==> config.mk <==
export PLATFORM = asap7
export DESIGN_NAME = cu_decoder
export DESIGN_NICKNAME = d
export VERILOG_FILES = /design/src/rtl/cu_pkg.sv /design/src/rtl/cu_decoder.sv
export SDC_FILE = /design/constraint.sdc
export NUM_CORES = 1
export LEC_CHECK = 0
export BUFFER_PORTS_ARGS = -buffer_cell BUFx3_ASAP7_75t_R
export CAP_MARGIN = 20
export CORE_MARGIN = 1.2
export CORE_UTILIZATION = 47
export CORNER = BC
export CTS_CLUSTER_DIAMETER = 30
export DETAILED_ROUTE_END_ITERATION = 12
export GPL_TIMING_DRIVEN = 1
export PLACE_DENSITY = 0.81
export RECOVER_POWER = 100
export SLEW_MARGIN = 5
export SYNTH_ARGS = -nofsm -noshare
export SYNTH_HDL_FRONTEND = slang
export SYNTH_SLANG_ARGS = --single-unit
==> constraint.sdc <==
# times in ps, capacitances in fF
create_clock -name clk -period 105 [get_ports clk]
set_input_delay 0 -clock clk [delete_from_list [all_inputs] [get_ports clk]]
set_output_delay 0 -clock clk [all_outputs]
set_load 3 [all_outputs]
==> src/rtl/cu_pkg.sv <==
// rtl/cu_pkg.sv - shared control-unit sizing defaults and named CPU state indices
package cu_pkg;

    localparam int CU_N      = 6;
    localparam int CU_STATES = 40;

    // Step indices shared by the CU sequencer and the datapath.
    localparam int ST_FETCH0  = 0;
    localparam int ST_FETCH1  = 1;
    localparam int ST_FETCH2  = 2;
    localparam int ST_DECODE  = 3;
    localparam int ST_ADDR0   = 4;
    localparam int ST_ADDR1   = 5;
    localparam int ST_READ0   = 6;
    localparam int ST_READ1   = 7;
    localparam int ST_EXEC0   = 8;
    localparam int ST_EXEC1   = 9;
    localparam int ST_EXEC2   = 10;
    localparam int ST_WRITE0  = 11;
    localparam int ST_WRITE1  = 12;
    localparam int ST_BRANCH  = 13;
    localparam int ST_IRQ0    = 14;
    localparam int ST_IRQ1    = 15;
    localparam int ST_HALT    = CU_STATES - 1;

endpackage

==> src/rtl/cu_decoder.sv <==
// rtl/cu_decoder.sv - one-hot decode of the CU step counter with registered copy and sticky error
module cu_decoder
    import cu_pkg::*;
#(
    parameter int N      = CU_N,
    parameter int STATES = CU_STATES
) (
    input  logic              clk,
    input  logic              rst,
    input  logic [N-1:0]      counter_value,
    output logic [STATES-1:0] CPU_state,
    output logic [STATES-1:0] CPU_state_q,
    output logic              illegal_state,
    output logic              illegal_state_q
);

    // The one-hot output must be able to represent every counter code it is asked to decode.
    generate
        if (STATES < 1 || STATES > (2 ** N)) begin : g_bad_params
            $fatal(1, "cu_decoder: STATES must satisfy 1 <= STATES <= 2**N");
        end
    endgenerate

    // One bit wider than the counter so that STATES == 2**N is representable.
    localparam logic [N:0] STATES_LIMIT = (N+1)'(STATES);

    // Full-width compare per state bit; X on the counter propagates rather than defaulting.
    always_comb begin
        CPU_state = '0;
        for (int i = 0; i < STATES; i++) begin
            CPU_state[i] = (counter_value == N'(i));
        end
    end

    assign illegal_state = ({1'b0, counter_value} >= STATES_LIMIT);

    // Registered state copy and sticky illegal flag, both cleared asynchronously.
    always_ff @(posedge clk or posedge rst) begin
        if (rst) begin
            CPU_state_q     <= '0;
            illegal_state_q <= 1'b0;
        end else begin
            CPU_state_q     <= CPU_state;
            illegal_state_q <= illegal_state_q | illegal_state;
        end
    end

endmodule

==> results of run 1 <==
state kept, by name (all words and copies together), names as in the netlist:
register and cells:
CPU_state_q 40, illegal_state_q 1
logic make-up after synthesis:
group | share of synthesized area (%)
AO/OA/AOI/OAI | 0.437
flip-flops | 66.5
AND/OR/NAND/NOR | 22.1
buffers and inverters | 10.7
other | 0.187
worst paths after layout:
kind                                  start              end  slack, ps  depth (start not counted)
max                        counter_value[4]     CPU_state[3]         -3                          6
min                        counter_value[5]   CPU_state_q[4]       -0.4                          4
max reg2reg                 illegal_state_q  illegal_state_q         15                          3
min reg2reg                 illegal_state_q  illegal_state_q         63                          3
max in group asynchronous               rst   CPU_state_q[5]         37                          6
min in group asynchronous               rst  CPU_state_q[24]         31                          6
area by class of cell:
class | instances | area (um^2)
inverters | 47 | 2.07
flip-flops and latches | 41 | 15.5
clock buffers | 7 | 0.612
repair buffers | 149 | 12.3
clock inverters | 1 | 0.0729
well taps | 50 | 1.46
tie cells | 41 | 1.79
multi-input cells | 55 | 5.31
fillers | 218 | 7.90
layout by cell type (no fill, tap or decap), types with 3 or more instances in the layout:
cell type	instances
DFFASRHQNx1	41
AND2x2	23
AND3x2	4
INVx1	46
BUFx3	83
AND3x1	10
TIEHIx1	41
BUFx2	69
AND4x2	7
AND4x1	3
per-stage QoR:
stage | TNS (ps) | total power (W) | utilization, % | cell area (um^2)
floorplan | 0 | 0.000422 | - | 25.1
global placement | 0 | 0.000466 | 73.7 | 34.7
detailed placement | 0 | 0.000468 | 73.7 | 34.7
CTS | -15.2 | 0.000787 | 82.2 | 38.7
global route | -189 | 0.000815 | 83.2 | 39.1
finish | -13.0 | 0.000789 | 83.2 | 39.1
power breakdown:
group | total [W] | switching, W | internal, W
Sequential | 0.000335 | 0.00000159 | 0.000333
Clock | 0.000313 | 0.000188 | 0.000125
Combinational | 0.000142 | 0.0000866 | 0.0000555
worst max-delay path, cell delays in order:
cell    delay, ps
BUFx2          18
NOR2x2         12
BUFx2          18
BUFx3          16
AND4x1         24
BUFx3          17
layer usage:
metal	vias to the layer above	GRT usage (%)
M7	-	0
M6	0	0
M5	0	2.53
M4	50	4.74
M3	175	18.0
M2	1003	14.8
M1	775	-
timing repair:
| action | in CTS | in global routing |
|---|---|---|
| hold buffers | 44 | 10 |
| resized for setup | 0 | 15 |
| endpoints found under the hold margin | 82 | 18 |
| setup buffers | 1 | 0 |
| setup endpoints to repair | 4 | 68 |
| pin swaps | 0 | 3 |
==> summary.txt, run 1 <==
Outcome
  – Status: complete, but fails checks
  – Failing checks: hold timing, setup timing

Worst setup path
  – CP arrival: 108 ps
  – Worst-path fanout max: 6
  – Type of origin of the critical path: primary input
  – Crit path kind: primary input to output pin
  – Req. time, crit path: 105 ps
  – Critical path capture point type: output pin

STA
  – Final setup viols: 15
  – Worst-margin pin slew: 141 ps
  – Rel. slew slack: 56.0%
  – Clock Skews: 0 ps
  – RSZ-0062 raised after global routing: yes
  – Hold WS: -0.375 ps
  – Period utilization: 102%
  – F_max: 9290 MHz
  – Pins Over Slew Limit: 0
  – Hold Violations, Final: 4
  – Fin crit period: 108 ps
  – Final setup margin: -2.62 ps

Route
  – DRC viols: 0
  – First drt pass iteration count: 3
  – Post-DR wirelength/cell: 1.52 um
  – DR vias: 2003
  – Routed length on M3: 306 um
  – Drt first-iter violations: 10
  – Detailed-route wire length: 595 um
  – M4 wire length: 74 um
  – Uppermost layer routed: M5
  – DRT M2 WL: 185 um
  – Antenna-violating nets left: 0
  – Vias per std cell: 5.12

Logic synthesis
  – #FFs+latches synth: 41
  – Synth top area share: 66.5%
  – Synth Flop Type: DFFASRHQNx1
  – Most frequent cell after synthesis: INVx1
  – Synth area leader: DFFASRHQNx1
  – Syn Inst Count: 148
  – Dominant cells by area after synthesis: DFFASRHQNx1, AND2x2, INVx1
  – Netlist cell types: 16
  – Async S/R FF share, synth: 100%
  – Synth Warn #: 1
  – Register area share after synthesis: 66.5%
  – Synth top cells by count: INVx1, DFFASRHQNx1, AND2x2, AND3x1, AND4x2
  – Synthesized area: 23.4 um^2
  – Mean Syn Cell Area: 0.158 um^2

Power and ir drop
  – Power per cell area: 20200 nW/um^2
  – Worst vdd ir: 5.91 mV
  – P_leak: 21.8 nW

Place
  – Dpl hpwl: 422 um
  – Placed Instances: 331
  – Placement Setup Slack: 5.23 ps
  – Input/output buffers: 89
  – Routability cong.: 0.535

Global routing
  – First-pass GRT wire length: 905 um
  – Total GRT Usage: 8.24%
  – Vias in the first global route: 1886
  – Largest net degree at the start of global routing: 42
  – Grt total ovfl: 0

Floorplan
  – I/O pin count: 90
  – Die W: 9.45 um
  – Initial Util: 49.7%
  – Die ar.: 89.3 um^2
  – CORE AREA: 47.0 um^2
  – Die span in y: 9.45 um
  – Row cnt: 25

Clock tree
  – H-Tree Level Count: 2
  – Skew-Pair Late Insertion Delay: 38 ps
  – Num Clock Sinks: 41
  – Num CTS Buffers: 5
  – Clock transition at path regs: 26 ps
  – TritonCTS clock tree: done
  – Clk root buf: BUFx2
  – Clk buf depth: 2

Final layout
  – P&R area growth vs syn: 67.5%
  – Fin cells: 391
  – Share of layout cells above drive strength 1: 57.5%
  – Ant diodes: 0
  – Nets: 348

Run
  – Max-Cap Viols: 0

Min path
  – Hold Crit Class: primary input to flip-flop
No activity file was read; power rests on OpenSTA's default activity.
==> run 2: changes to the inputs <==
Settings changed: ABC_AREA set to 1, CELL_PAD_IN_SITES_DETAIL_PLACEMENT set to 0, CELL_PAD_IN_SITES_GLOBAL_PLACEMENT set to 1, CORE_UTILIZATION 47 to 39, PLACE_DENSITY 0.81 to not set, PLACE_DENSITY_LB_ADDON set to 0.1.
==> run 2 against run 1 <==
  * The flow still finishes with violations (hold timing, setup timing)
  * Hold slack worse by 0.19 ps
  * Cell count up 3.6%
  * First-iteration DRC count rose to 5.3 times the previous value
  * Clock power down 2%
  * Count of clock-buffer cells in the layout down 1
  * Core utilization down 21 points
  * Sequential share of layout area down 3.1 points
  * Total power up 4.2%
  * Non-clock buffer count down 7
  * Highest routed layer unchanged
==> summary.txt, run 2 <==
Outcome
  – Status: complete, but fails checks
  – Failing checks: hold timing, setup timing

Place
  – Placement Setup Slack: 3.79 ps
  – Input/output buffers: 89
  – Routability cong.: 0.498
  – Placed Instances: 352
  – Cell Area, Placed: 39.1 um^2
  – Dpl hpwl: 453 um

Final layout
  – Fin cells: 405
  – Final Cell Area: 42.4 um^2
  – Ant diodes: 0
  – Reg with most FFs: CPU_state_q
  – Core Util, Final: 62.2%
  – P&R area growth vs syn: 50.6%
  – Fillers: 438
  – Most common cell after layout, fill and taps aside: BUFx3
  – Max reg flops: 40
  – Regs by FF count: CPU_state_q: 40 flops, illegal_state_q: 1 flops
  – Most frequent cells in the layout: BUFx3, BUFx2, INVx1, DFFASRHQNx1, TIEHIx1
  – Share of layout cells above drive strength 1: 50.4%
  – Nets: 354

Logic synthesis
  – Syn Inst Count: 163
  – Most frequent cell after synthesis: INVx1
  – Synth top area share: 55.2%
  – Mean Syn Cell Area: 0.173 um^2
  – Dominant cells by area after synthesis: DFFASRHQNx1, NOR3x1, NAND2x2
  – Synth Flop Type: DFFASRHQNx1
  – Synthesized area: 28.2 um^2
  – Netlist cell types: 17
  – #FFs+latches synth: 41
  – Register area share after synthesis: 55.2%
  – Synth Warn #: 1
  – Async S/R FF share, synth: 100%
  – Synth area leader: DFFASRHQNx1
  – Synth top cells by count: INVx1, DFFASRHQNx1, NOR3x1, NOR2x1, NAND2x2

STA
  – Pins Over Slew Limit: 0
  – Clock Skews: 0 ps
  – Fin crit period: 110 ps
  – Final setup viols: 8
  – Hold WS: -0.565 ps
  – Period utilization: 105%
  – Hold Violations, Final: 1
  – Worst-margin pin slew: 134 ps
  – Rel. slew slack: 58.0%
  – RSZ-0062 raised after global routing: yes
  – F_max: 9100 MHz
  – Final setup margin: -4.84 ps
  – Setup TNS: -19.4 ps

Route
  – Antenna-violating nets left: 0
  – Detailed-route wire length: 598 um
  – Drt first-iter violations: 53
  – First drt pass iteration count: 2
  – Post-DR wirelength/cell: 1.48 um
  – DRC viols: 0
  – DR vias: 1976
  – Vias per std cell: 4.88

Floorplan
  – Die span in y: 10.9 um
  – I/O pin count: 90
  – Row cnt: 30
  – Die W: 10.9 um
  – CORE AREA: 68.2 um^2
  – Initial Util: 41.3%
  – Die ar.: 119 um^2

Global routing
  – Largest net degree at the start of global routing: 42
  – Vias in the first global route: 2023
  – Grt total ovfl: 0
  – First-pass GRT wire length: 991 um
  – Total GRT Usage: 6.53%

Clock tree
  – Clk root buf: BUFx2
  – TritonCTS clock tree: done
  – Num CTS Buffers: 5
  – H-Tree Level Count: 2
  – Clock transition at path regs: 26 ps
  – Clk buf depth: 2
  – Skew-Pair Late Insertion Delay: 38 ps
  – Num Clock Sinks: 41

Worst setup path
  – CP peak stage delay: 47 ps
  – CP delay by family, top: flip-flops
  – Critical path capture point type: output pin
  – Req. time, crit path: 105 ps
  – CP arrival: 110 ps
  – Worst Path Buf+Inv: 2
  – CP max stage cell: DFFASRHQNx1
  – Worst-path fanout max: 2
  – Crit path kind: flip-flop to output pin
  – FF-to-FF setup slack: 10 ps
  – CP Cell Sequence: INVx1 > BUFx3
  – Type of origin of the critical path: flip-flop

Min path
  – Hold Crit Class: primary input to flip-flop

Run
  – Max-Cap Viols: 0

Power and ir drop
  – Power per cell area: 19400 nW/um^2
  – Worst vdd ir: 5.11 mV
  – P_leak: 21.7 nW
run 2: area by class of cell:
class / instances / area, um^2 / share of cell area [%]
multi-input cells: 66 / 8.60 / 20.3
tie cells: 41 / 1.79 / 4.23
well taps: 60 / 1.75 / 4.12
inverters: 49 / 2.33 / 5.50
repair buffers: 142 / 11.8 / 27.8
flip-flops and latches: 41 / 15.5 / 36.6
clock buffers: 6 / 0.598 / 1.41
run 2: logic make-up (layout without fill, tap and decap cells):
kind of cell	count (synthesis)	after routing	synth area share (%)
buffers and inverters	55	197	12.2
other	1	41	0.155
AO/OA/AOI/OAI	1	1	0.414
flip-flops	41	41	55.2
AND/OR/NAND/NOR	65	65	32.0
run 2: what timing repair did:
item                                    CTS  global route
hold buffers                             45             0
gates cloned                              0             1
endpoints found under the setup margin    3            50
resized for setup                         0             5
endpoints found under the hold margin    76             0
setup buffers                             1             0
run 2: through the flow:
step | hold WS (ps) | power [W]
finish | -0.565 | 0.000823
global route | 1.01 | 0.000853
CTS | 0.701 | 0.000838
detailed placement | 16.4 | 0.000519
global placement | 16.2 | 0.000518
floorplan | -1.24 | 0.000484
run 2: worst reg2reg max path, stage delays in order, from the launching register on:
cell         delay (ps)
DFFASRHQNx1          47
BUFx3                17
NAND2x1               8
BUFx2                13
run 2: worst paths after layout:
check / startpoint / to / cells after the start
worst max-delay path: illegal_state_q / illegal_state_q / 2
worst min-delay path: counter_value[0] / CPU_state_q[5] / 3
worst max register to register: illegal_state_q / illegal_state_q / 3
worst min register to register: illegal_state_q / illegal_state_q / 3
max in group asynchronous: rst / CPU_state_q[10] / 5
min in group asynchronous: rst / CPU_state_q[6] / 5
run 2: power by group:
| part | switching, W | internal (W) | total, W |
|---|---|---|---|
| clock | 0.000177 | 0.000129 | 0.000306 |
| sequential | 0.00000160 | 0.000333 | 0.000335 |
| combinational | 0.000123 | 0.0000588 | 0.000182 |
| total | 0.000302 | 0.000521 | 0.000823 |
run 2: layer usage:
| metal | track usage [%] | routed length, um | up-vias |
|---|---|---|---|
| M7 | 0 | 0 | - |
| M6 | 0 | 0 | 0 |
| M5 | 2.72 | 38 | 0 |
| M4 | 3.36 | 58 | 55 |
| M3 | 13.3 | 304 | 129 |
| M2 | 12.5 | 197 | 1018 |
| M1 | - | - | 774 |
==> run 3: changes to the inputs <==
Settings changed: ABC_AREA 1 to not set, CORE_UTILIZATION 39 to 36, SETUP_SLACK_MARGIN set to 40.0, SLEW_MARGIN 5 to 20.
==> run 3 against run 2 <==
  * The run still ends with hold timing, setup timing unresolved
  * Global-route usage increased by 0.54 points
  * Register-to-register slack improved by 15 ps
  * Non-clock buffer count increased by 19
  * Combinational power increased by 6%
  * Clock power increased by 2%
  * Cell count increased by 1.5%
  * Count of clock-buffer cells in the layout increased by 1
  * Sequential share of layout area decreased by 1.9 points
  * Fmax increased by 0.42%
  * Hold slack got worse by 15 ps
  * Total power increased by 2.0%
  * Critical path depth unchanged
  * Critical path type unchanged
  * Highest routed layer unchanged
==> summary.txt, run 3 (synthesis gave the netlist of run 1 again) <==
Outcome
  – Status: complete, but fails checks
  – Failing checks: hold timing, setup timing

Route
  – Post-DR wirelength/cell: 1.52 um
  – Drt first-iter violations: 10
  – DRC viols: 0
  – First drt pass iteration count: 4
  – Antenna-violating nets left: 0
  – DR vias: 2008
  – Detailed-route wire length: 623 um
  – Vias per std cell: 4.89

Final layout
  – Nets: 360
  – P&R area growth vs syn: 91.7%
  – Most frequent cells in the layout: BUFx2, BUFx3, DFFASRHQNx1, TIEHIx1, INVx1
  – Most common cell after layout, fill and taps aside: BUFx2
  – Ant diodes: 0
  – Reg with most FFs: CPU_state_q
  – Share of layout cells above drive strength 1: 61.5%
  – Max reg flops: 40
  – Final Cell Area: 44.8 um^2
  – Regs by FF count: CPU_state_q: 40 flops, illegal_state_q: 1 flops

Min path
  – Hold Crit Class: primary input to flip-flop
  – Min-Delay Startpoint: counter_value[0]

Clock tree
  – H-Tree Level Count: 2
  – Clk buf depth: 2
  – TritonCTS clock tree: done
  – Post-CTS Hold Fix Bufs: 43
  – Clk root buf: BUFx2
  – Num Clock Sinks: 41
  – Num CTS Buffers: 5
  – Skew-Pair Late Insertion Delay: 40 ps
  – Clock transition at path regs: 29 ps

Floorplan
  – Die W: 10.5 um
  – CORE AREA: 62.6 um^2
  – Die span in y: 10.5 um
  – Row cnt: 29
  – I/O pin count: 90
  – Initial Util: 37.3%
  – Die ar.: 109 um^2

Worst setup path
  – Crit. Startpoint: illegal_state_q
  – Worst Path Buf+Inv: 2
  – R2R Path Start: illegal_state_q
  – Critical path capture point type: output pin
  – Req. time, crit path: 105 ps
  – Worst-path fanout max: 2
  – CP max stage cell: DFFASRHQNx1
  – CP delay by family, top: flip-flops
  – CP arrival: 109 ps
  – Type of origin of the critical path: flip-flop
  – Crit path kind: flip-flop to output pin
  – CP Cell Sequence: INVx2 > BUFx6f
  – CP peak stage delay: 47 ps

STA
  – Pins Over Slew Limit: 0
  – Fin crit period: 109 ps
  – F_max: 9140 MHz
  – Worst-margin pin slew: 89.7 ps
  – Rel. slew slack: 72.0%
  – Final setup viols: 9
  – Hold Violations, Final: 8
  – Final setup margin: -4.38 ps
  – Setup TNS: -12.0 ps
  – Clock Skews: 0 ps
  – Period utilization: 104%
  – Hold WS: -15.5 ps
  – RSZ-0062 raised after global routing: yes

Global routing
  – Largest net degree at the start of global routing: 29
  – Total GRT Usage: 7.07%
  – Vias in the first global route: 2044
  – Grt total ovfl: 0
  – First-pass GRT wire length: 990 um

Place
  – Input/output buffers: 89
  – Cell Area, Placed: 38.3 um^2
  – Placement Setup Slack: 7.68 ps
  – Dpl hpwl: 456 um
  – Routability cong.: 0.525

Power and ir drop
  – Worst vdd ir: 4.80 mV
  – Total power: 0.000839 W
  – Power per cell area: 18700 nW/um^2
  – P_leak: 27.8 nW

Run
  – Max-Cap Viols: 0
==> run 3: cell types whose count changed in the layout (fill, tap and decap cells not counted), sizes merged <==
cell | before | now
OAI21 | 1 | 0
AND4 | 0 | 10
AND2 | 2 | 23
OA21 | 0 | 1
AND5 | 0 | 2
NAND2 | 17 | 0
NOR2 | 25 | 4
AND3 | 0 | 14
BUF | 148 | 168
NOR3 | 21 | 0
OR2 | 0 | 1
INV | 49 | 48
==> run 3: area by class of cell <==
| class | count | area (um^2) |
|---|---|---|
| Fill cell | 338 | 17.8 |
| Sequential cell | 41 | 15.5 |
| Timing Repair Buffer | 161 | 15.3 |
| Multi-Input combinational cell | 55 | 7.41 |
| Inverter | 47 | 2.41 |
| Tie cell | 41 | 1.79 |
| Tap cell | 58 | 1.69 |
| Clock buffer | 7 | 0.612 |
| Clock inverter | 1 | 0.0729 |
==> run 3: stage by stage <==
step / util [%] / cells
floorplan: - / 188
global placement: 61.1 / 341
detailed placement: 61.1 / 341
CTS: 76.6 / 410
global route: 71.6 / 411
finish: 71.6 / 411
==> run 3: worst paths after layout <==
path | slack (ps) | depth (start not counted) | endpoint
setup / recovery | -4 | 2 | illegal_state_q
hold / removal | -15 | 3 | CPU_state_q[3]
setup reg to reg | 24 | 2 | illegal_state_q
hold reg to reg | 52 | 2 | illegal_state_q
max in group asynchronous | 54 | 6 | CPU_state_q[15]
min in group asynchronous | 16 | 6 | CPU_state_q[5]
==> run 3: worst reg2reg max path: stages (launching register included) <==
cell and delay (ps):
DFFASRHQNx1 47, INVx2 10, OR2x2 15
==> run 3: routing by layer <==
metal | vias to the layer above | routed length, um | GRT usage (%) | share of wire (%)
M7 | - | 0 | 0 | 0
M6 | 0 | 0 | 0 | 0
M5 | 0 | 35 | 2.61 | 5.6
M4 | 50 | 58 | 3.25 | 9.3
M3 | 120 | 319 | 15.1 | 51
M2 | 1039 | 209 | 13.5 | 34
M1 | 799 | - | - | -
==> run 3: timing repair <==
action                     CTS  global route
setup endpoints to repair   83            95
gates resized for setup    107            18
setup buffers               18             1
pin swaps                   37            12
hold endpoints to repair    80             9
==> run 3: power breakdown <==
| part | switching (W) | leakage, nW | internal, W |
|---|---|---|---|
| sequential | 0.00000160 | 4.13 | 0.000333 |
| combinational | 0.000101 | 23.2 | 0.0000923 |
| clock | 0.000186 | 0.462 | 0.000125 |
